$ cat src/rtl/ssd1306_pkg.sv
// ssd1306_pkg: SSD1306 opcodes, addressing-mode encodings, parser states and opcode classification.
package ssd1306_pkg;
  localparam logic [7:0] SET_CONTRAST  = 8'h81;
  localparam logic [7:0] DISPLAY_OFF   = 8'hAE;
  localparam logic [7:0] DISPLAY_ON    = 8'hAF;
  localparam logic [7:0] INVERT_OFF    = 8'hA6;
  localparam logic [7:0] INVERT_ON     = 8'hA7;
  localparam logic [7:0] CHARGEPUMP    = 8'h8D;
  localparam logic [7:0] MEMORYMODE    = 8'h20;
  localparam logic [7:0] COLUMNADDR    = 8'h21;
  localparam logic [7:0] PAGEADDR      = 8'h22;
  localparam logic [7:0] SETMULTIPLEX  = 8'hA8;
  localparam logic [7:0] SETDISPOFFSET = 8'hD3;
  localparam logic [7:0] SETCLOCKDIV   = 8'hD5;
  localparam logic [7:0] SETPRECHARGE  = 8'hD9;
  localparam logic [7:0] SETCOMPINS    = 8'hDA;
  localparam logic [7:0] SETVCOMDETECT = 8'hDB;
  typedef enum logic [1:0] {MM_HORIZ = 2'b00, MM_VERT = 2'b01, MM_PAGE = 2'b10} mem_mode_t;
  typedef enum logic [1:0] {IDLE, ARG1, ARG2} state_t;
  function automatic logic [1:0] arg_count(input logic [7:0] op);
    case (op)
      SET_CONTRAST, CHARGEPUMP, MEMORYMODE, SETMULTIPLEX, SETDISPOFFSET,
      SETCLOCKDIV, SETPRECHARGE, SETCOMPINS, SETVCOMDETECT: return 2'd1;
      COLUMNADDR, PAGEADDR: return 2'd2;
      default: return 2'd0;
    endcase
  endfunction
  // Single-byte opcodes that are legal but change nothing we model.
  function automatic logic is_nop(input logic [7:0] op);
    return (op[7:6] == 2'b01) || (op inside {8'hA0, 8'hA1, 8'hA4, 8'hA5, 8'hC0, 8'hC8});
  endfunction
endpackage

$ cat src/rtl/ssd1306_spi_rx_if.sv
// ssd1306_spi_rx_if: OLED 4-wire SPI pins plus the framebuffer write port of the receiver.
interface ssd1306_spi_rx_if #(parameter int AW = 10);
  logic          oled_sclk;
  logic          oled_sdin;
  logic          oled_dc;
  logic          oled_res;
  logic          fb_we;
  logic [AW-1:0] fb_addr;
  logic [7:0]    fb_wdata;
  modport master (output oled_sclk, oled_sdin, oled_dc, oled_res, input fb_we, fb_addr, fb_wdata);
  modport slave  (input oled_sclk, oled_sdin, oled_dc, oled_res, output fb_we, fb_addr, fb_wdata);
endinterface

$ cat src/rtl/ssd1306_spi_deser.sv
// ssd1306_spi_deser: pin synchronisers, sclk rising-edge detect and MSB-first byte assembly.
module ssd1306_spi_deser #(
  parameter int SYNC_STAGES = 2
) (
  input  logic       clk,
  input  logic       rst_n,
  input  logic       oled_sclk,
  input  logic       oled_sdin,
  input  logic       oled_dc,
  input  logic       oled_res,
  output logic       srst,
  output logic       byte_stb,
  output logic [7:0] rx_byte,
  output logic       rx_dc
);
  logic [SYNC_STAGES-1:0][3:0] sync_q, sync_d;
  logic [3:0] s;
  logic       sclk_prev_q, sclk_prev_d, stb_q, stb_d, dc_q, dc_d, rise;
  logic [2:0] cnt_q, cnt_d;
  logic [6:0] shift_q, shift_d;
  logic [7:0] byte_q, byte_d;
  // s = {res, dc, sdin, sclk} after the synchroniser chain
  assign s    = sync_q[SYNC_STAGES-1];
  assign srst = !rst_n || !s[3];
  assign rise = s[0] && !sclk_prev_q;
  always_comb begin
    sync_d      = {sync_q[SYNC_STAGES-2:0], {oled_res, oled_dc, oled_sdin, oled_sclk}};
    sclk_prev_d = s[0];
    shift_d     = rise ? {shift_q[5:0], s[1]} : shift_q;
    cnt_d       = rise ? cnt_q + 3'd1 : cnt_q;
    stb_d       = rise && (cnt_q == 3'd7);
    byte_d      = stb_d ? {shift_q, s[1]} : byte_q;
    dc_d        = stb_d ? s[2] : dc_q;
  end
  always_ff @(posedge clk) begin
    sync_q      <= sync_d;
    sclk_prev_q <= sclk_prev_d;
    shift_q     <= shift_d;
    byte_q      <= byte_d;
    dc_q        <= dc_d;
    if (srst) begin
      cnt_q <= '0;
      stb_q <= 1'b0;
    end else begin
      cnt_q <= cnt_d;
      stb_q <= stb_d;
    end
  end
  assign byte_stb = stb_q;
  assign rx_byte  = byte_q;
  assign rx_dc    = dc_q;
endmodule

$ cat src/rtl/ssd1306_spi_rx.sv
// ssd1306_spi_rx: SSD1306 receive model; splits SPI bytes into command decode and framebuffer writes.
// Define SSD1306_RX_BYTE_MON_EN to add the mon_valid/mon_byte/mon_dc raw byte monitor.
module ssd1306_spi_rx
  import ssd1306_pkg::*;
#(
  parameter int COLS        = 128,
  parameter int PAGES       = 8,
  parameter int SYNC_STAGES = 2,
  parameter int AW          = $clog2(COLS * PAGES)
) (
  input  logic              clk,
  input  logic              rst_n,
  ssd1306_spi_rx_if.slave   bus,
  output logic              display_on,
  output logic              invert,
  output logic [7:0]        contrast,
  output logic              charge_pump_en,
  output logic [1:0]        mem_mode,
  output logic              cmd_err
`ifdef SSD1306_RX_BYTE_MON_EN
  ,
  output logic              mon_valid,
  output logic [7:0]        mon_byte,
  output logic              mon_dc
`endif
);
  localparam int CW = $clog2(COLS);
  localparam int PW = $clog2(PAGES);
  logic          srst, stb, dc;
  logic [7:0]    b;
  state_t        state_q, state_d;
  logic [7:0]    op_q, op_d, arg1_q, arg1_d, contrast_q, contrast_d, fb_wdata_q, fb_wdata_d, col8;
  logic          display_on_q, display_on_d, invert_q, invert_d, cp_q, cp_d;
  logic          fb_we_q, fb_we_d, err_q, err_d, page_mode;
  logic [1:0]    mem_mode_q, mem_mode_d;
  logic [CW-1:0] col_q, col_d, col_start_q, col_start_d, col_end_q, col_end_d, col_inc;
  logic [PW-1:0] page_q, page_d, page_start_q, page_start_d, page_end_q, page_end_d, page_inc;
  logic [AW-1:0] fb_addr_q, fb_addr_d;
  ssd1306_spi_deser #(.SYNC_STAGES(SYNC_STAGES)) u_deser (
    .clk      (clk),
    .rst_n    (rst_n),
    .oled_sclk(bus.oled_sclk),
    .oled_sdin(bus.oled_sdin),
    .oled_dc  (bus.oled_dc),
    .oled_res (bus.oled_res),
    .srst     (srst),
    .byte_stb (stb),
    .rx_byte  (b),
    .rx_dc    (dc)
  );
  function automatic logic [CW-1:0] clamp_col(input logic [7:0] v);
    return (32'(v) >= COLS) ? CW'(COLS - 1) : CW'(v);
  endfunction
  assign col8      = 8'(col_q);
  assign col_inc   = (32'(col_q) == COLS - 1) ? '0 : col_q + 1'b1;
  assign page_inc  = (32'(page_q) == PAGES - 1) ? '0 : page_q + 1'b1;
  assign page_mode = mem_mode_q == MM_PAGE;
  always_comb begin
    state_d      = state_q;
    op_d         = op_q;
    arg1_d       = arg1_q;
    display_on_d = display_on_q;
    invert_d     = invert_q;
    contrast_d   = contrast_q;
    cp_d         = cp_q;
    mem_mode_d   = mem_mode_q;
    col_d        = col_q;
    col_start_d  = col_start_q;
    col_end_d    = col_end_q;
    page_d       = page_q;
    page_start_d = page_start_q;
    page_end_d   = page_end_q;
    fb_addr_d    = fb_addr_q;
    fb_wdata_d   = fb_wdata_q;
    fb_we_d      = 1'b0;
    err_d        = 1'b0;
    if (stb && dc) begin
      // a data byte abandons any half-received command
      err_d      = state_q != IDLE;
      state_d    = IDLE;
      fb_we_d    = 1'b1;
      fb_addr_d  = AW'(page_q) * AW'(COLS) + AW'(col_q);
      fb_wdata_d = b;
      case (mem_mode_q)
        MM_HORIZ:
          if (col_q == col_end_q) begin
            col_d  = col_start_q;
            page_d = (page_q == page_end_q) ? page_start_q : page_inc;
          end else col_d = col_inc;
        MM_VERT:
          if (page_q == page_end_q) begin
            page_d = page_start_q;
            col_d  = (col_q == col_end_q) ? col_start_q : col_inc;
          end else page_d = page_inc;
        default: col_d = col_inc;
      endcase
    end else if (stb) begin
      case (state_q)
        IDLE:
          if (arg_count(b) != 2'd0) begin
            op_d    = b;
            state_d = ARG1;
          end else begin
            display_on_d = (b == DISPLAY_ON) || (display_on_q && b != DISPLAY_OFF);
            invert_d     = (b == INVERT_ON) || (invert_q && b != INVERT_OFF);
            if (page_mode && b[7:3] == 5'b10110) page_d = PW'(b[2:0]);
            if (page_mode && b[7:4] == 4'h0) col_d = clamp_col({col8[7:4], b[3:0]});
            if (page_mode && b[7:4] == 4'h1) col_d = clamp_col({b[3:0], col8[3:0]});
            err_d = !(is_nop(b) || b[7:5] == 3'b000 || b[7:3] == 5'b10110 ||
                      (b inside {DISPLAY_ON, DISPLAY_OFF, INVERT_ON, INVERT_OFF}));
          end
        ARG1:
          if (arg_count(op_q) == 2'd2) begin
            arg1_d  = b;
            state_d = ARG2;
          end else begin
            state_d    = IDLE;
            contrast_d = (op_q == SET_CONTRAST) ? b : contrast_q;
            cp_d       = (op_q == CHARGEPUMP) ? b[2] : cp_q;
            mem_mode_d = (op_q == MEMORYMODE && b[1:0] != 2'b11) ? b[1:0] : mem_mode_q;
          end
        ARG2: begin
          state_d = IDLE;
          if (op_q == COLUMNADDR) begin
            col_start_d = clamp_col(arg1_q);
            col_end_d   = clamp_col(b);
            col_d       = clamp_col(arg1_q);
          end else begin
            page_start_d = PW'(arg1_q[2:0]);
            page_end_d   = PW'(b[2:0]);
            page_d       = PW'(arg1_q[2:0]);
          end
        end
        default: state_d = IDLE;
      endcase
    end
  end
  always_ff @(posedge clk) begin
    if (srst) begin
      state_q      <= IDLE;
      op_q         <= '0;
      arg1_q       <= '0;
      display_on_q <= 1'b0;
      invert_q     <= 1'b0;
      contrast_q   <= 8'h7F;
      cp_q         <= 1'b0;
      mem_mode_q   <= MM_PAGE;
      col_q        <= '0;
      col_start_q  <= '0;
      col_end_q    <= CW'(COLS - 1);
      page_q       <= '0;
      page_start_q <= '0;
      page_end_q   <= PW'(PAGES - 1);
      fb_addr_q    <= '0;
      fb_wdata_q   <= '0;
      fb_we_q      <= 1'b0;
      err_q        <= 1'b0;
    end else begin
      state_q      <= state_d;
      op_q         <= op_d;
      arg1_q       <= arg1_d;
      display_on_q <= display_on_d;
      invert_q     <= invert_d;
      contrast_q   <= contrast_d;
      cp_q         <= cp_d;
      mem_mode_q   <= mem_mode_d;
      col_q        <= col_d;
      col_start_q  <= col_start_d;
      col_end_q    <= col_end_d;
      page_q       <= page_d;
      page_start_q <= page_start_d;
      page_end_q   <= page_end_d;
      fb_addr_q    <= fb_addr_d;
      fb_wdata_q   <= fb_wdata_d;
      fb_we_q      <= fb_we_d;
      err_q        <= err_d;
    end
  end
  assign bus.fb_we      = fb_we_q;
  assign bus.fb_addr    = fb_addr_q;
  assign bus.fb_wdata   = fb_wdata_q;
  assign display_on     = display_on_q;
  assign invert         = invert_q;
  assign contrast       = contrast_q;
  assign charge_pump_en = cp_q;
  assign mem_mode       = mem_mode_q;
  assign cmd_err        = err_q;
`ifdef SSD1306_RX_BYTE_MON_EN
  logic       mon_valid_q, mon_valid_d, mon_dc_q, mon_dc_d;
  logic [7:0] mon_byte_q, mon_byte_d;
  always_comb begin
    mon_valid_d = stb;
    mon_byte_d  = stb ? b : mon_byte_q;
    mon_dc_d    = stb ? dc : mon_dc_q;
  end
  always_ff @(posedge clk) begin
    mon_byte_q <= mon_byte_d;
    mon_dc_q   <= mon_dc_d;
    if (srst) mon_valid_q <= 1'b0;
    else      mon_valid_q <= mon_valid_d;
  end
  assign mon_valid = mon_valid_q;
  assign mon_byte  = mon_byte_q;
  assign mon_dc    = mon_dc_q;
`endif
endmodule

$ cat src/flat_wrapper.sv
// flat-port wrapper written by rule: the top's interface ports become plain ports
module ssd1306_spi_rx_flat import ssd1306_pkg::*;
#(
  parameter int COLS        = 128,
  parameter int PAGES       = 8,
  parameter int SYNC_STAGES = 2,
  parameter int AW          = $clog2(COLS * PAGES)
)
  (clk, rst_n, display_on, invert, contrast, charge_pump_en, mem_mode, cmd_err, bus_oled_sclk, bus_oled_sdin, bus_oled_dc, bus_oled_res, bus_fb_we, bus_fb_addr, bus_fb_wdata);
  ssd1306_spi_rx_if #(.AW(AW)) bus_i ();
  input  logic clk;
  input  logic rst_n;
  output logic display_on;
  output logic invert;
  output logic [7:0] contrast;
  output logic charge_pump_en;
  output logic [1:0] mem_mode;
  output logic cmd_err;
  input wire logic [$bits(bus_i.oled_sclk)-1:0] bus_oled_sclk;
  input wire logic [$bits(bus_i.oled_sdin)-1:0] bus_oled_sdin;
  input wire logic [$bits(bus_i.oled_dc)-1:0] bus_oled_dc;
  input wire logic [$bits(bus_i.oled_res)-1:0] bus_oled_res;
  output wire logic [$bits(bus_i.fb_we)-1:0] bus_fb_we;
  output wire logic [$bits(bus_i.fb_addr)-1:0] bus_fb_addr;
  output wire logic [$bits(bus_i.fb_wdata)-1:0] bus_fb_wdata;
  assign bus_i.oled_sclk = bus_oled_sclk;
  assign bus_i.oled_sdin = bus_oled_sdin;
  assign bus_i.oled_dc = bus_oled_dc;
  assign bus_i.oled_res = bus_oled_res;
  assign bus_fb_we = bus_i.fb_we;
  assign bus_fb_addr = bus_i.fb_addr;
  assign bus_fb_wdata = bus_i.fb_wdata;
  ssd1306_spi_rx #(.COLS(COLS), .PAGES(PAGES), .SYNC_STAGES(SYNC_STAGES), .AW(AW)) u_core (.clk(clk), .rst_n(rst_n), .bus(bus_i), .display_on(display_on), .invert(invert), .contrast(contrast), .charge_pump_en(charge_pump_en), .mem_mode(mem_mode), .cmd_err(cmd_err));
endmodule
$ cat config.mk
export PLATFORM = asap7
export DESIGN_NAME = ssd1306_spi_rx_flat
export DESIGN_NICKNAME = d
export VERILOG_FILES = /design/src/rtl/ssd1306_pkg.sv /design/src/rtl/ssd1306_spi_rx_if.sv /design/src/rtl/ssd1306_spi_deser.sv /design/src/rtl/ssd1306_spi_rx.sv /design/src/flat_wrapper.sv
export SDC_FILE = /design/constraint.sdc
export NUM_CORES = 1
export LEC_CHECK = 0
export ABC_AREA = 1
export BUFFER_PORTS_ARGS = -buffer_cell BUFx3_ASAP7_75t_R
export CORE_MARGIN = 2.5
export CORE_UTILIZATION = 40
export CORNER = BC
export CTS_CLUSTER_SIZE = 20
export DETAILED_ROUTE_END_ITERATION = 8
export HOLD_SLACK_MARGIN = 3.0
export SLEW_MARGIN = 20
export SYNTH_ARGS = -nofsm -noshare
export SYNTH_HDL_FRONTEND = slang
export SYNTH_HIERARCHICAL = 1
export SYNTH_MINIMUM_KEEP_SIZE = 0
export SYNTH_SLANG_ARGS = --single-unit
$ cat constraint.sdc
# times in ps, capacitances in fF
create_clock -name clk -period 300 [get_ports clk]
set_input_delay 45 -clock clk [delete_from_list [all_inputs] [get_ports clk]]
set_output_delay 45 -clock clk [all_outputs]
set_load 1 [all_outputs]
======== After elaboration in Yosys (flattened, before gate mapping) ========
Index checks and enable logic that the tools add are counted.
word-level totals
  register bits ........................... 110
  latch bits .............................. 0
  memory bits (writable) .................. 0
  bits in read-only memories .............. 0
  input bits .............................. 6
  output and inout bits ................... 33
  logic and storage cells ................. 186
  memories kept ........................... 0
cells by class
  $add $sub $neg .......................... 4
  $mul .................................... 0
  divide/modulo/power cells ............... 0
  magnitude comparators ................... 4
  eq/ne operators ......................... 59
  shift-type cells ........................ 0
  muxes and demuxes ....................... 41
  bitwise operators ....................... 4
  reduce and logical (&&, ||, !) cells .... 47
operators by type and width
  cell                                                 number
  == test 8 bit, second input constant                 26
  2-to-1 mux 7 bit                                     13
  == test 8 x 6 -> 1 bit, second input constant        6
  one-hot mux 7 bit (2 select lines)                   2
  >= comparator 8 bit, second input constant           3
  2-to-1 mux 3 bit                                     8
  AND reduction 7 bit                                  3
  AND reduction 4 bit                                  5
  OR reduction 9 bit                                   2
  2-to-1 mux 2 bit                                     8
  != test 8 bit, second input constant                 2
  AND reduction 5 bit                                  3
  one-hot mux 2 bit (2 select lines)                   3
  one-hot mux 3 bit (2 select lines)                   2
  adder 10 x 7 -> 10 bit                               1
  logical AND 1 bit                                    9
  != test 3 bit, second input constant                 3
  >= comparator 7 x 8 -> 1 bit, second input constant  1
  != test 4 x 1 -> 1 bit, second input constant        2
  adder 7 x 1 -> 7 bit, second input constant          1
  == test 7 bit                                        1
  == test 7 bit, second input constant                 1
  logical OR 1 bit                                     7
  adder 3 x 1 -> 3 bit, second input constant          2
  other kinds (23)                                     45

======== Longest topological paths before layout ========
Gate-level depths: netlist of run 1.
  depth in word-level cells ............... 11
  gate-level depth with buffers ........... 11

======== Modules after synthesis ========
The synthesis of run 1 kept the hierarchy.
by module, submodules not included
  module             times used  cells each  area an instance (sq um)  seq. area each (sq um)
  ssd1306_spi_rx     1           588         74.956                    23.620
  ssd1306_spi_deser  1           117         16.782                    8.456

======== Worst setup path before layout of run 1 ========
OpenSTA, ideal clock, no wires.
  path kind ............................... reg-to-reg
  from .................................... reg u_core.u_deser.byte_q[7], in the netlist u_core/u_deser/rx_byte[7]
  to ...................................... reg u_core.op_q[4]
  data arrival time ....................... 186.4 ps
  required time ........................... 286.1 ps
  path slack .............................. 99.7 ps
  stages on the path, launching flop included .. 10
  cells stage by stage .................... DFFHQNx1 INVx1 INVx1 NOR2x1 NAND3x1 AOI21x1 NOR2x2 AOI21x1 NAND3x2 AOI21x1
between the ends
  cells in the longest elaborated chain, start to end .. 8
RTL lines
  what                                                             RTL line                 source
  from (decl)                                                      ssd1306_spi_deser.sv:21  logic [7:0] byte_q, byte_d;
  from (signal assigned)                                           ssd1306_spi_deser.sv:39  byte_q <= byte_d;
  == test 8 bit / == test 8 x 6 -> 1 bit (equally long branches)   ssd1306_pkg.sv:21        case (op)
  OR reduction 9 bit / OR reduction 2 bit (equally long branches)  ssd1306_pkg.sv:21
  one-hot mux 2 bit (2 select lines) *                             ssd1306_pkg.sv:21
  2-to-1 mux 2 bit *                                               ssd1306_spi_rx.sv:98     case (state_q)
  2-to-1 mux 2 bit *                                               ssd1306_spi_rx.sv:97     end else if (stb) begin
  2-to-1 mux 2 bit *                                               ssd1306_spi_rx.sv:77     if (stb && dc) begin
  nonzero test 2 bit *                                             ssd1306_spi_rx.sv:100    if (arg_count(b) != 2'd0) begin
  AND reduction 4 bit (no line) *                                  -
  to (signal assigned)                                             ssd1306_spi_rx.sv:160    op_q <= op_d;
  to (decl)                                                        ssd1306_spi_rx.sv:32     logic [7:0] op_q, op_d, arg1_q, arg1_d, contrast_q, contrast_d, fb_wdata_q, fb_wdata_d, col8;
Every way passes the cells marked *; elsewhere a longest branch is shown, timed or not. The select of a mux whose other input is x is not followed.
A chain may end at the register's enable or synchronous reset.

======== Worst setup path after layout of run 1 ========
  from .................................... reg u_core.u_deser.byte_q[2], in the netlist u_core/u_deser/rx_byte[2]
  to ...................................... reg u_core.op_q[1]
Same word-level chain as after synthesis.

==> impl_metrics.tcl, run 1 <==
set metrics [dict create \
    async_reset_ff_share_pct 0 \
    p_leak_nw 62.2 \
    finalHoldViolations 0 \
    globalRouteOverflowTotal 0 \
    drt-total-wl_mm 1.72 \
    fillers 1136 \
    outcome "complete, no violations" \
    crit_path_max_fanout 13 \
    hold_path_end "u_core/u_deser/sync_d[6]$_DFF_P_" \
    tns_ps 0 \
    netlist-cell-type-count 42 \
    num_antenna_cells 0 \
    initial_utilization_pct 41.0 \
    syn-instance-count 705 \
    place.port_buffers 38 \
    cts_htree_levels 3 \
    synth.ff_latch_count 110 \
    via_per_inst 6.61 \
    detail_route.drc_violations 0 \
    synthesis.area_um2 91.7 \
    worst-endpoint-required_ps 349 \
    final_period_minus_worst_setup_slack_ps 247 \
    num_rows 55 \
    path_class "reg2reg" \
    final_net_count 745 \
    setup_viol 0 \
    rr_endpoint "u_core/op_q[1]$_SDFFE_PP0P_" \
    share_seq_of_total_power_pct 57.6 \
    die_w_um 20.1 \
    antenna_violating_nets_post_route 0 \
    worst_slew_margin_rel_pct 63.6 \
    clock_path_buffers 2 \
    route.vias.total 5644 \
    worst-endpoint-arrival_ps 297 \
    total_switching_power_mw 0.232 \
    timing.reg2reg.setup_slack_ps 53 \
    grt_setup_unrepaired "no" \
    comb_power_share_pct 4.9 \
    wl_m3_um 872 \
    post-synth-top-area-fraction_pct 35.0 \
    worst_pin_slew_ps 116 \
    area_delta_synth_final_pct 6.77 \
    cts_repair_resize_count 0 \
    cts.sinks 110 \
    routedLengthm2_um 722 \
    ff2ff_path_depth 8 \
    place_hpwl_mm 1.34 \
    synth.area.top_cells "DFFHQNx1_ASAP7_75t_R (35%), OAI21x1_ASAP7_75t_R (7.6%), AOI21x1_ASAP7_75t_R (6.9%), NAND2x1_ASAP7_75t_R (6.0%), NOR2x1_ASAP7_75t_R (5.5%)" \
    max_cap_viol_count 0 \
    synth_area_leader_cell "DFFHQNx1_ASAP7_75t_R" \
    track_usage_pct 5.19 \
    first_global_vias 5312 \
    worstHoldPathCells 3 \
    m4WireLength_um 100 \
    cp-end-kind "register" \
    core_area_um2 224 \
    fp.dieH_um 20.1 \
    fp.dieArea_um2 406 \
    layout_common_cells "DFFHQNx1_ASAP7_75t_R (110), INVx1_ASAP7_75t_R (98), NAND2x1_ASAP7_75t_R (63)" \
    grt_max_degree 36 \
    cts_buffers 9 \
    synth-main-ff-cell "DFFHQNx1_ASAP7_75t_R" \
    slew_violations 0 \
    post_cts_setup_buffer_count 0 \
    tritoncts "done" \
    clock_pin_slew_reported_for_the_worst_setup_and_hold_paths_after_clock_tree_synthesis_ps 25 \
    post_synthesis_sequential_area_ratio_pct 35.0 \
    gp_routability_congestion 0.565 \
    worst_ir_drop_vdd_mv 2.66 \
    hold_path_class "in2reg" \
    number_of_primary_i_o_pins 39 \
    clock_power_share_pct 37.6 \
    clockRootBuffer "BUFx4_ASAP7_75t_R" \
    fin_total_pwr_mw 0.983 \
    synth.yosys.warnings 34 \
    grt_first_pass_wirelength_mm 2.77 \
    setup.worst_path.start_class "register" \
    p_int_mw 0.751 \
    hp-start "bus_oled_dc" \
    worst_skew_late_latency_ps 53 \
    synth.net_count 711 \
    drt-initial-drc-count 58 \
    rr_startpoint "u_core/u_deser/rx_byte[2]$_DFFE_PP_" \
    synth.avg_cell_area_um2 0.130 \
    drt_pass1_iterations 4 \
    power_per_standard_cell_area_nw_per_um2 10000 \
    route.detailed.wl_per_inst_um 2.01 \
    commonest_non_fill_non_tap_cell_in_the_layout "DFFHQNx1_ASAP7_75t_R" \
    clock-skew-final_ps 5.14 \
    layout-drive-gt1-share_pct 24.1 \
    max_freq_mhz 4040 \
    power.share.switching_pct 23.6 \
    period_share_pct 82.4 \
]
## power by group through the flow
stage	logic (mW)	clock network (mW)	registers (mW)
2_1_floorplan	0.0432	0	0.588
3_3_place_gp	0.0449	0	0.589
3_5_place_dp	0.0452	0	0.589
4_1_cts	0.0478	0.375	0.566
5_1_grt	0.0500	0.392	0.567
6_report	0.0477	0.369	0.566
## state kept, by name, indices dropped and copies added (netlist names), 4 cells and up
signal                  flops
u_core/arg1_q               8
u_core/bus.fb_addr         10
u_core/bus.fb_wdata         8
u_core/col_end_q            7
u_core/col_q                7
u_core/col_start_q          7
u_core/contrast             8
u_core/op_q                 8
u_core/u_deser/rx_byte      8
u_core/u_deser/s            4
u_core/u_deser/shift_q      7
u_core/u_deser/sync_d       4
## Yosys cell counts (3+ instances only)
cell                    n
OAI22x1_ASAP7_75t_R     7
BUFx12f_ASAP7_75t_R     4
INVx1_ASAP7_75t_R      98
INVx2_ASAP7_75t_R      15
OAI21x1_ASAP7_75t_R    60
AOI21x1_ASAP7_75t_R    54
NOR3x1_ASAP7_75t_R      6
BUFx2_ASAP7_75t_R      11
BUFx4f_ASAP7_75t_R      6
OR4x1_ASAP7_75t_R       3
AND3x1_ASAP7_75t_R     14
NAND2x1_ASAP7_75t_R    63
OA21x2_ASAP7_75t_R     24
DFFHQNx1_ASAP7_75t_R  110
AND2x2_ASAP7_75t_R     15
NAND3x1_ASAP7_75t_R    30
AO22x1_ASAP7_75t_R     14
INVx3_ASAP7_75t_R       5
AO21x2_ASAP7_75t_R      3
XNOR2x2_ASAP7_75t_R     6
NAND2x2_ASAP7_75t_R    12
NOR2x1_ASAP7_75t_R     58
BUFx6f_ASAP7_75t_R     10
XOR2x2_ASAP7_75t_R      7
AO21x1_ASAP7_75t_R     40
NOR2x2_ASAP7_75t_R     11
## stage by stage
stage / hold WS (ps) / worst slack, ps / cell area, um2 / util [%] / std cells
finish: 12.7 / 52.7 / 97.9 / 43.8 / 854
global route: 9.15 / 38.3 / 97.9 / 43.8 / 854
CTS: 11.5 / 51.0 / 97.9 / 43.8 / 854
detailed placement: 28.7 / 46.5 / 95.0 / 42.4 / 830
global placement: 28.4 / 47.9 / 95.0 / 42.4 / 830
floorplan: 28.2 / 99.7 / 91.7 / - / 705
## final cells by class
cell class              instances  area [um2]  share of cell area, %
clock buffers                  12        1.82                   1.86
inverters                     120        5.76                   5.88
multi-input cells             443        49.8                   50.8
flip-flops and latches        110        32.1                   32.7
repair buffers                 55        4.69                   4.79
clock inverters                 4       0.583                  0.595
well taps                     110        3.21                   3.27
## worst max path at each step
stage	slack (ps)	to	startpoint	depth (start not counted)
after floorplan	100	u_core/op_q[4]$_SDFFE_PP0P_	u_core/u_deser/rx_byte[7]$_DFFE_PP_	9
after global placement	48	u_core/op_q[5]$_SDFFE_PP0P_	u_core/u_deser/rx_byte[2]$_DFFE_PP_	8
after detailed placement	47	u_core/op_q[2]$_SDFFE_PP0P_	u_core/u_deser/rx_byte[2]$_DFFE_PP_	8
after CTS	51	u_core/op_q[2]$_SDFFE_PP0P_	u_core/u_deser/rx_byte[2]$_DFFE_PP_	8
after global routing	38	u_core/op_q[0]$_SDFFE_PP0P_	u_core/u_deser/rx_byte[2]$_DFFE_PP_	8
final	53	u_core/op_q[1]$_SDFFE_PP0P_	u_core/u_deser/rx_byte[2]$_DFFE_PP_	8
## critical path, cell delays in order (launching register included)
cell and delay, ps:
DFFHQNx1_ASAP7_75t_R 38, INVx1_ASAP7_75t_R 52, INVx2_ASAP7_75t_R 26, NAND2x1_ASAP7_75t_R 19
AOI211x1_ASAP7_75t_R 16, OAI21x1_ASAP7_75t_R 20, AOI21x1_ASAP7_75t_R 37, NAND3x1_ASAP7_75t_R 22
AOI21x1_ASAP7_75t_R 9
## cell families after synthesis
logic type	Yosys count	share of synthesized area, %
AO/OA/AOI/OAI	206	25.1
XOR/XNOR	15	2.65
buffers and inverters	152	10.7
flip-flops	110	35.0
AND/OR/NAND/NOR	222	26.5
## layer usage
layer	track usage [%]	up-vias	share of wire, %
M1	-	2327	-
M3	10.8	169	51
M2	11.8	3116	42
M6	0	0	0
M7	0	-	0
M5	0.895	0	1.3
M4	1.49	32	5.8
## what timing repair did
item	in CTS	in global routing
setup endpoints to repair	0	0
hold buffers	8	0
endpoints found under the hold margin	4	0
(Power assumes the default switching activity.)
==> run 2: changes to the inputs <==
==> constraint.sdc (replaced) <==
# times in ps, capacitances in fF
create_clock -name clk -period 250 [get_ports clk]
set_input_delay 37.5 -clock clk [delete_from_list [all_inputs] [get_ports clk]]
set_output_delay 37.5 -clock clk [all_outputs]
set_load 1 [all_outputs]
==> impl_metrics.tcl, run 2 (synthesis gave the netlist of run 1 again) <==
set metrics [dict create \
    rr_endpoint "u_core/op_q[6]$_SDFFE_PP0P_" \
    max_cap_viol_count 0 \
    area_delta_synth_final_pct 7.68 \
    cell_area_reported_after_detailed_placement_um2 96.3 \
    layout-drive-gt1-share_pct 25.5 \
    commonest_non_fill_non_tap_cell_in_the_layout "DFFHQNx1_ASAP7_75t_R" \
    grt_max_degree 36 \
    critical_path.startpoint "u_core/u_deser/rx_byte[0]$_DFFE_PP_" \
    hp-start "bus_oled_dc" \
    globalRouteOverflowTotal 0 \
    drt_pass1_iterations 4 \
    outcome "complete, no violations" \
    drt-total-wl_mm 1.74 \
    num_rows 55 \
    tns_ps 0 \
    finalHoldViolations 0 \
    antenna_violating_nets_post_route 0 \
    grt_setup_unrepaired "no" \
    gp_routability_congestion 0.547 \
    ff2ff_path_depth 8 \
    largest_register_ff_count 10 \
    final_cell_count_no_fill 868 \
    post_cts_setup_buffer_count 0 \
    slew_violations 0 \
    grt_first_pass_wirelength_mm 2.77 \
    layout_common_cells "DFFHQNx1_ASAP7_75t_R (110), INVx1_ASAP7_75t_R (98), NAND2x1_ASAP7_75t_R (63)" \
    path_class "reg2reg" \
    timing.reg2reg.setup_slack_ps 21 \
    place.port_buffers 38 \
    die_w_um 20.1 \
    max_freq_mhz 4370 \
    route.detailed.wl_per_inst_um 2.01 \
    hold_path_end "u_core/u_deser/sync_d[6]$_DFF_P_" \
    worst-endpoint-arrival_ps 266 \
    final_period_minus_worst_setup_slack_ps 229 \
    setup.worst_path.start_class "register" \
    layout.area.seq_um2 32.1 \
    rr_startpoint "u_core/u_deser/rx_byte[0]$_DFFE_PP_" \
    worstHoldPathCells 3 \
    fp.dieH_um 20.1 \
    period_share_pct 91.5 \
    worst_ir_drop_vdd_mv 4.49 \
    cts_htree_levels 3 \
    detail_route.drc_violations 0 \
    setup_viol 0 \
    crit_path_max_fanout 9 \
    cts.sinks 110 \
    track_usage_pct 5.22 \
    clock-skew-final_ps 3.86 \
    worst_slew_margin_rel_pct 66.8 \
    final_net_count 761 \
    route.vias.total 5718 \
    drt-initial-drc-count 114 \
    number_of_primary_i_o_pins 39 \
    clock_pin_slew_reported_for_the_worst_setup_and_hold_paths_after_clock_tree_synthesis_ps 23 \
    place_hpwl_mm 1.38 \
    cp-end-kind "register" \
    via_per_inst 6.59 \
    num_antenna_cells 0 \
    worst-endpoint-required_ps 287 \
    p_leak_nw 63.6 \
    first_global_vias 5277 \
    cts_buffers 9 \
    clock_path_buffers 2 \
    fillers 1081 \
    hold_path_class "in2reg" \
    core_area_um2 224 \
    dp_slack_ps 27.7 \
    tritoncts "done" \
    power_per_standard_cell_area_nw_per_um2 11500 \
    clockRootBuffer "BUFx4_ASAP7_75t_R" \
    area_of_combinational_cells_with_multiple_inputs_um2 49.8 \
    setup_ws_ps 21.2 \
    initial_utilization_pct 41.0 \
    fp.dieArea_um2 406 \
    dp.cells 845 \
    worst_pin_slew_ps 106 \
    worst_skew_late_latency_ps 50 \
    fin_total_pwr_mw 1.13 \
    final_design_area_no_fill_um2 98.8 \
]
run 2: changes by cell type in the layout (fill, tap and decap cells not counted), sizes merged:
| cell | change |
|---|---|
| INV | -1 |
| CKINVDC | -1 |
| BUF | +16 |
run 2: final cells by class:
type	count	share of cell area (%)
multi-input combinational	443	50.4
sequential	110	32.5
timing repair buffer	71	6.15
inverter	120	5.83
tap	110	3.25
clock buffer	12	1.73
clock inverter	2	0.148
run 2: per-layer routing:
layer	global-route usage (%)	share of wire, %	wire, um	vias to the layer above
M7	0	0	0	-
M6	0	0	0	0
M5	1.07	2.1	37	0
M4	1.45	5.7	99	34
M3	10.8	50	877	188
M2	11.9	42	727	3141
M1	-	-	-	2355
run 2: critical path: stages, from the launching register on:
cell,delay (ps)
DFFHQNx1_ASAP7_75t_R,38
INVx1_ASAP7_75t_R,33
NAND2x2_ASAP7_75t_R,28
NAND3x1_ASAP7_75t_R,16
AOI21x1_ASAP7_75t_R,17
NOR2x2_ASAP7_75t_R,12
AOI21x1_ASAP7_75t_R,40
NAND3x2_ASAP7_75t_R,13
AOI21x1_ASAP7_75t_R,11
run 2: power by group:
part / leakage (nW) / internal, mW / switching [mW] / total (mW)
clock network: 1.55 / 0.181 / 0.216 / 0.396
logic: 44.8 / 0.0234 / 0.0347 / 0.0581
registers: 17.2 / 0.672 / 0.00717 / 0.679
total: 63.6 / 0.876 / 0.258 / 1.13
run 2: through the flow:
stage	utilization, %	hold WS [ps]
floorplan	-	28.2
global placement	43.0	28.4
detailed placement	43.0	28.4
CTS	44.1	4.46
global route	44.2	3.45
finish	44.2	7.15
run 2: timing repair:
| item | in CTS | in global routing |
|---|---|---|
| setup endpoints to repair | 0 | 0 |
| endpoints found under the hold margin | 4 | 1 |
| hold buffers | 8 | 1 |
| resized for setup | 0 | 0 |
run 2: worst max-delay path by stage:
| stage | slack [ps] | endpoint |
|---|---|---|
| after floorplan | 50 | u_core/op_q[4]$_SDFFE_PP0P_ |
| after global placement | 33 | u_core/op_q[4]$_SDFFE_PP0P_ |
| after detailed placement | 28 | u_core/op_q[2]$_SDFFE_PP0P_ |
| after CTS | 23 | u_core/op_q[2]$_SDFFE_PP0P_ |
| after global routing | 15 | u_core/op_q[2]$_SDFFE_PP0P_ |
| final | 21 | u_core/op_q[6]$_SDFFE_PP0P_ |
==> run 3: changes to the inputs <==
--- a/config.mk
+++ b/config.mk
@@ -5,14 +5,15 @@
 export SDC_FILE = /design/constraint.sdc
 export NUM_CORES = 1
 export LEC_CHECK = 0
-export ABC_AREA = 1
-export BUFFER_PORTS_ARGS = -buffer_cell BUFx3_ASAP7_75t_R
+export ABC_AREA = 0
 export CORE_MARGIN = 2.5
-export CORE_UTILIZATION = 40
+export CORE_UTILIZATION = 55
 export CORNER = BC
 export CTS_CLUSTER_SIZE = 20
 export DETAILED_ROUTE_END_ITERATION = 8
+export DONT_BUFFER_PORTS = 1
 export HOLD_SLACK_MARGIN = 3.0
+export PLACE_DENSITY = 0.73
 export SLEW_MARGIN = 20
 export SYNTH_ARGS = -nofsm -noshare
 export SYNTH_HDL_FRONTEND = slang
==> impl_metrics.tcl, run 3 <==
set metrics [dict create \
    outcome "complete, no violations" \
    comb_power_share_pct 3.5 \
    post_synthesis_sequential_area_ratio_pct 39.2 \
    max_cap_viol_count 0 \
    post_cts_setup_buffer_count 0 \
    tns_ps 0 \
    path_class "reg2reg" \
    clock_path_buffers 2 \
    route.detailed.wl_per_inst_um 2.19 \
    gp_routability_congestion 0.564 \
    netlist-cell-type-count 46 \
    period_share_pct 91.9 \
    place_hpwl_mm 1.20 \
    synth.avg_cell_area_um2 0.130 \
    cts.sinks 110 \
    worst_ir_drop_vdd_mv 4.71 \
    fillers 741 \
    route.vias.total 5597 \
    globalRoute.busiestLayer "M2" \
    synth_area_leader_cell "DFFHQNx1_ASAP7_75t_R" \
    final_net_count 650 \
    track_usage_pct 6.50 \
    grtUsagem2_pct 15.1 \
    cts_repair_resize_count 0 \
    synth.net_count 634 \
    max_freq_mhz 4350 \
    grtUsagem3_pct 12.4 \
    via_per_inst 7.59 \
    p_int_mw 0.886 \
    grt_first_pass_wirelength_mm 2.53 \
    clock-skew-final_ps 3.65 \
    async_reset_ff_share_pct 0 \
    timing.reg2reg.setup_slack_ps 20 \
    total_switching_power_mw 0.256 \
    fp.dieH_um 17.2 \
    die_w_um 17.2 \
    worst-endpoint-required_ps 288 \
    core_area_um2 144 \
    grt_setup_unrepaired "no" \
    num_rows 44 \
    yosys.cell_count.top_type "DFFHQNx1_ASAP7_75t_R" \
    layout-drive-gt1-share_pct 29.7 \
    setup.worst_path.start_class "register" \
    post-synth-top-area-fraction_pct 39.2 \
    setup_viol 0 \
    syn-instance-count 628 \
    cts_buffers 9 \
    cts_htree_levels 3 \
    antenna_violating_nets_post_route 0 \
    synth-main-ff-cell "DFFHQNx1_ASAP7_75t_R" \
    num_antenna_cells 0 \
    final_period_minus_worst_setup_slack_ps 230 \
    drt-initial-drc-count 197 \
    cp-end-kind "register" \
    layout_common_cells "DFFHQNx1_ASAP7_75t_R (110), INVx1_ASAP7_75t_R (80), NAND2x1_ASAP7_75t_R (65)" \
    share_seq_of_total_power_pct 59.4 \
    place.port_buffers 0 \
    drt_pass1_iterations 4 \
    synth.area.top_cells "DFFHQNx1_ASAP7_75t_R (39%), NAND2x1_ASAP7_75t_R (7.0%), OA211x2_ASAP7_75t_R (6.4%), AO21x1_ASAP7_75t_R (4.5%), INVx1_ASAP7_75t_R (4.3%)" \
    slew_violations 0 \
    synthesis.area_um2 81.8 \
    worst_pin_slew_ps 102 \
    area_delta_synth_final_pct 5.74 \
    hold_path_class "in2reg" \
    number_of_primary_i_o_pins 39 \
    drt-total-wl_mm 1.62 \
    fp.dieArea_um2 296 \
    initial_utilization_pct 56.6 \
    clock_power_share_pct 37.0 \
    gr-usage-m4_pct 2.41 \
    post_synth_most_frequent_cells "DFFHQNx1_ASAP7_75t_R (110), INVx1_ASAP7_75t_R (80), NAND2x1_ASAP7_75t_R (65), OA211x2_ASAP7_75t_R (45), AO21x1_ASAP7_75t_R (42)" \
    synth.yosys.warnings 34 \
    clock_pin_slew_reported_for_the_worst_setup_and_hold_paths_after_clock_tree_synthesis_ps 23 \
    globalRouteOverflowTotal 0 \
    tritoncts "done" \
    finalHoldViolations 0 \
    largest_register_ff_count 10 \
    worst_slew_margin_rel_pct 68.1 \
    detail_route.drc_violations 0 \
    fin_total_pwr_mw 1.14 \
    first_global_vias 4901 \
    worst_skew_late_latency_ps 50 \
    clockRootBuffer "BUFx4_ASAP7_75t_R" \
    crit_path_max_fanout 7 \
    p_leak_nw 57.7 \
    commonest_non_fill_non_tap_cell_in_the_layout "DFFHQNx1_ASAP7_75t_R" \
    power_per_standard_cell_area_nw_per_um2 13200 \
    worst-endpoint-arrival_ps 267 \
    grt_max_degree 27 \
    post_cts_hold_buffer_count 13 \
    synth.ff_latch_count 110 \
    power.share.switching_pct 22.4 \
]
[run 3: cell types whose count changed after synthesis, moves of 13 or more]
cell	before	now
OAI21x1_ASAP7_75t_R	60	7
NOR2x1_ASAP7_75t_R	58	11
AOI21x1_ASAP7_75t_R	54	9
OA211x2_ASAP7_75t_R	1	45
NAND3x1_ASAP7_75t_R	30	5
OR3x1_ASAP7_75t_R	1	26
INVx1_ASAP7_75t_R	98	80
AND4x1_ASAP7_75t_R	1	18
AO22x1_ASAP7_75t_R	14	0
BUFx2_ASAP7_75t_R	11	25
INVx2_ASAP7_75t_R	15	1
AND3x1_ASAP7_75t_R	14	27
[run 3: kinds of logic (layout without fill, tap and decap cells)]
kind of cell,Yosys count,after routing,synth area share (%)
XOR/XNOR,17,17,3.39
flip-flops,110,110,39.2
AO/OA/AOI/OAI,155,155,22.4
buffers and inverters,127,148,9.61
AND/OR/NAND/NOR,219,219,25.4
[run 3: critical path, cell delays in order (launching register included)]
cell and delay (ps):
DFFHQNx1_ASAP7_75t_R 43, INVx1_ASAP7_75t_R 24, INVx1_ASAP7_75t_R 28, OR4x1_ASAP7_75t_R 31, AND3x1_ASAP7_75t_R 13, OA22x2_ASAP7_75t_R 24, AO21x1_ASAP7_75t_R 35, AOI221x1_ASAP7_75t_R 16
[run 3: path summary, 6_finish.rpt]
path / from / end / depth (start not counted)
hold reg to reg: u_core/u_deser/sync_d[7]$_DFF_P_ / u_core/u_deser/s[3]$_DFF_P_ / 1
setup reg to reg: u_core/u_deser/rx_byte[6]$_DFFE_PP_ / u_core/op_q[3]$_SDFFE_PP0P_ / 7
hold / removal: bus_oled_sdin / u_core/u_deser/sync_d[5]$_DFF_P_ / 3
setup / recovery: u_core/u_deser/rx_byte[6]$_DFFE_PP_ / u_core/op_q[3]$_SDFFE_PP0P_ / 7
[run 3: layout make-up]
cell class	count	area [um2]	area share [%]
clock inverter	2	0.219	0.253
clock buffer	14	1.90	2.19
sequential	110	32.1	37.1
inverter	85	3.89	4.50
tap	88	2.57	2.97
multi-input combinational	391	41.8	48.4
timing repair buffer	47	3.98	4.60
[run 3: routing by layer]
| metal | wire (um) | up-vias |
|---|---|---|
| M6 | 0 | 0 |
| M1 | - | 2200 |
| M4 | 177 | 34 |
| M7 | 0 | - |
| M5 | 29 | 0 |
| M2 | 648 | 3023 |
| M3 | 760 | 340 |
[run 3: power by group through the flow]
stage | clock network [mW] | registers [mW] | logic (mW)
2_1_floorplan | 0 | 0.705 | 0.0360
3_3_place_gp | 0 | 0.707 | 0.0354
3_5_place_dp | 0 | 0.707 | 0.0359
4_1_cts | 0.426 | 0.679 | 0.0403
5_1_grt | 0.443 | 0.680 | 0.0423
6_report | 0.423 | 0.679 | 0.0404
[run 3: metrics by stage]
step | util, % | hold slack (ps) | instances | setup slack (ps) | area, um2
3_3_place_gp | 57.8 | 28.4 | 708 | 29.9 | 83.4
5_1_grt | 59.9 | 5.79 | 737 | 12.1 | 86.5
4_1_cts | 59.9 | 5.86 | 737 | 22.1 | 86.5
3_5_place_dp | 57.8 | 28.4 | 708 | 25.4 | 83.4
2_1_floorplan | - | 28.2 | 628 | 23.9 | 81.8
6_report | 59.9 | 8.35 | 737 | 20.3 | 86.5
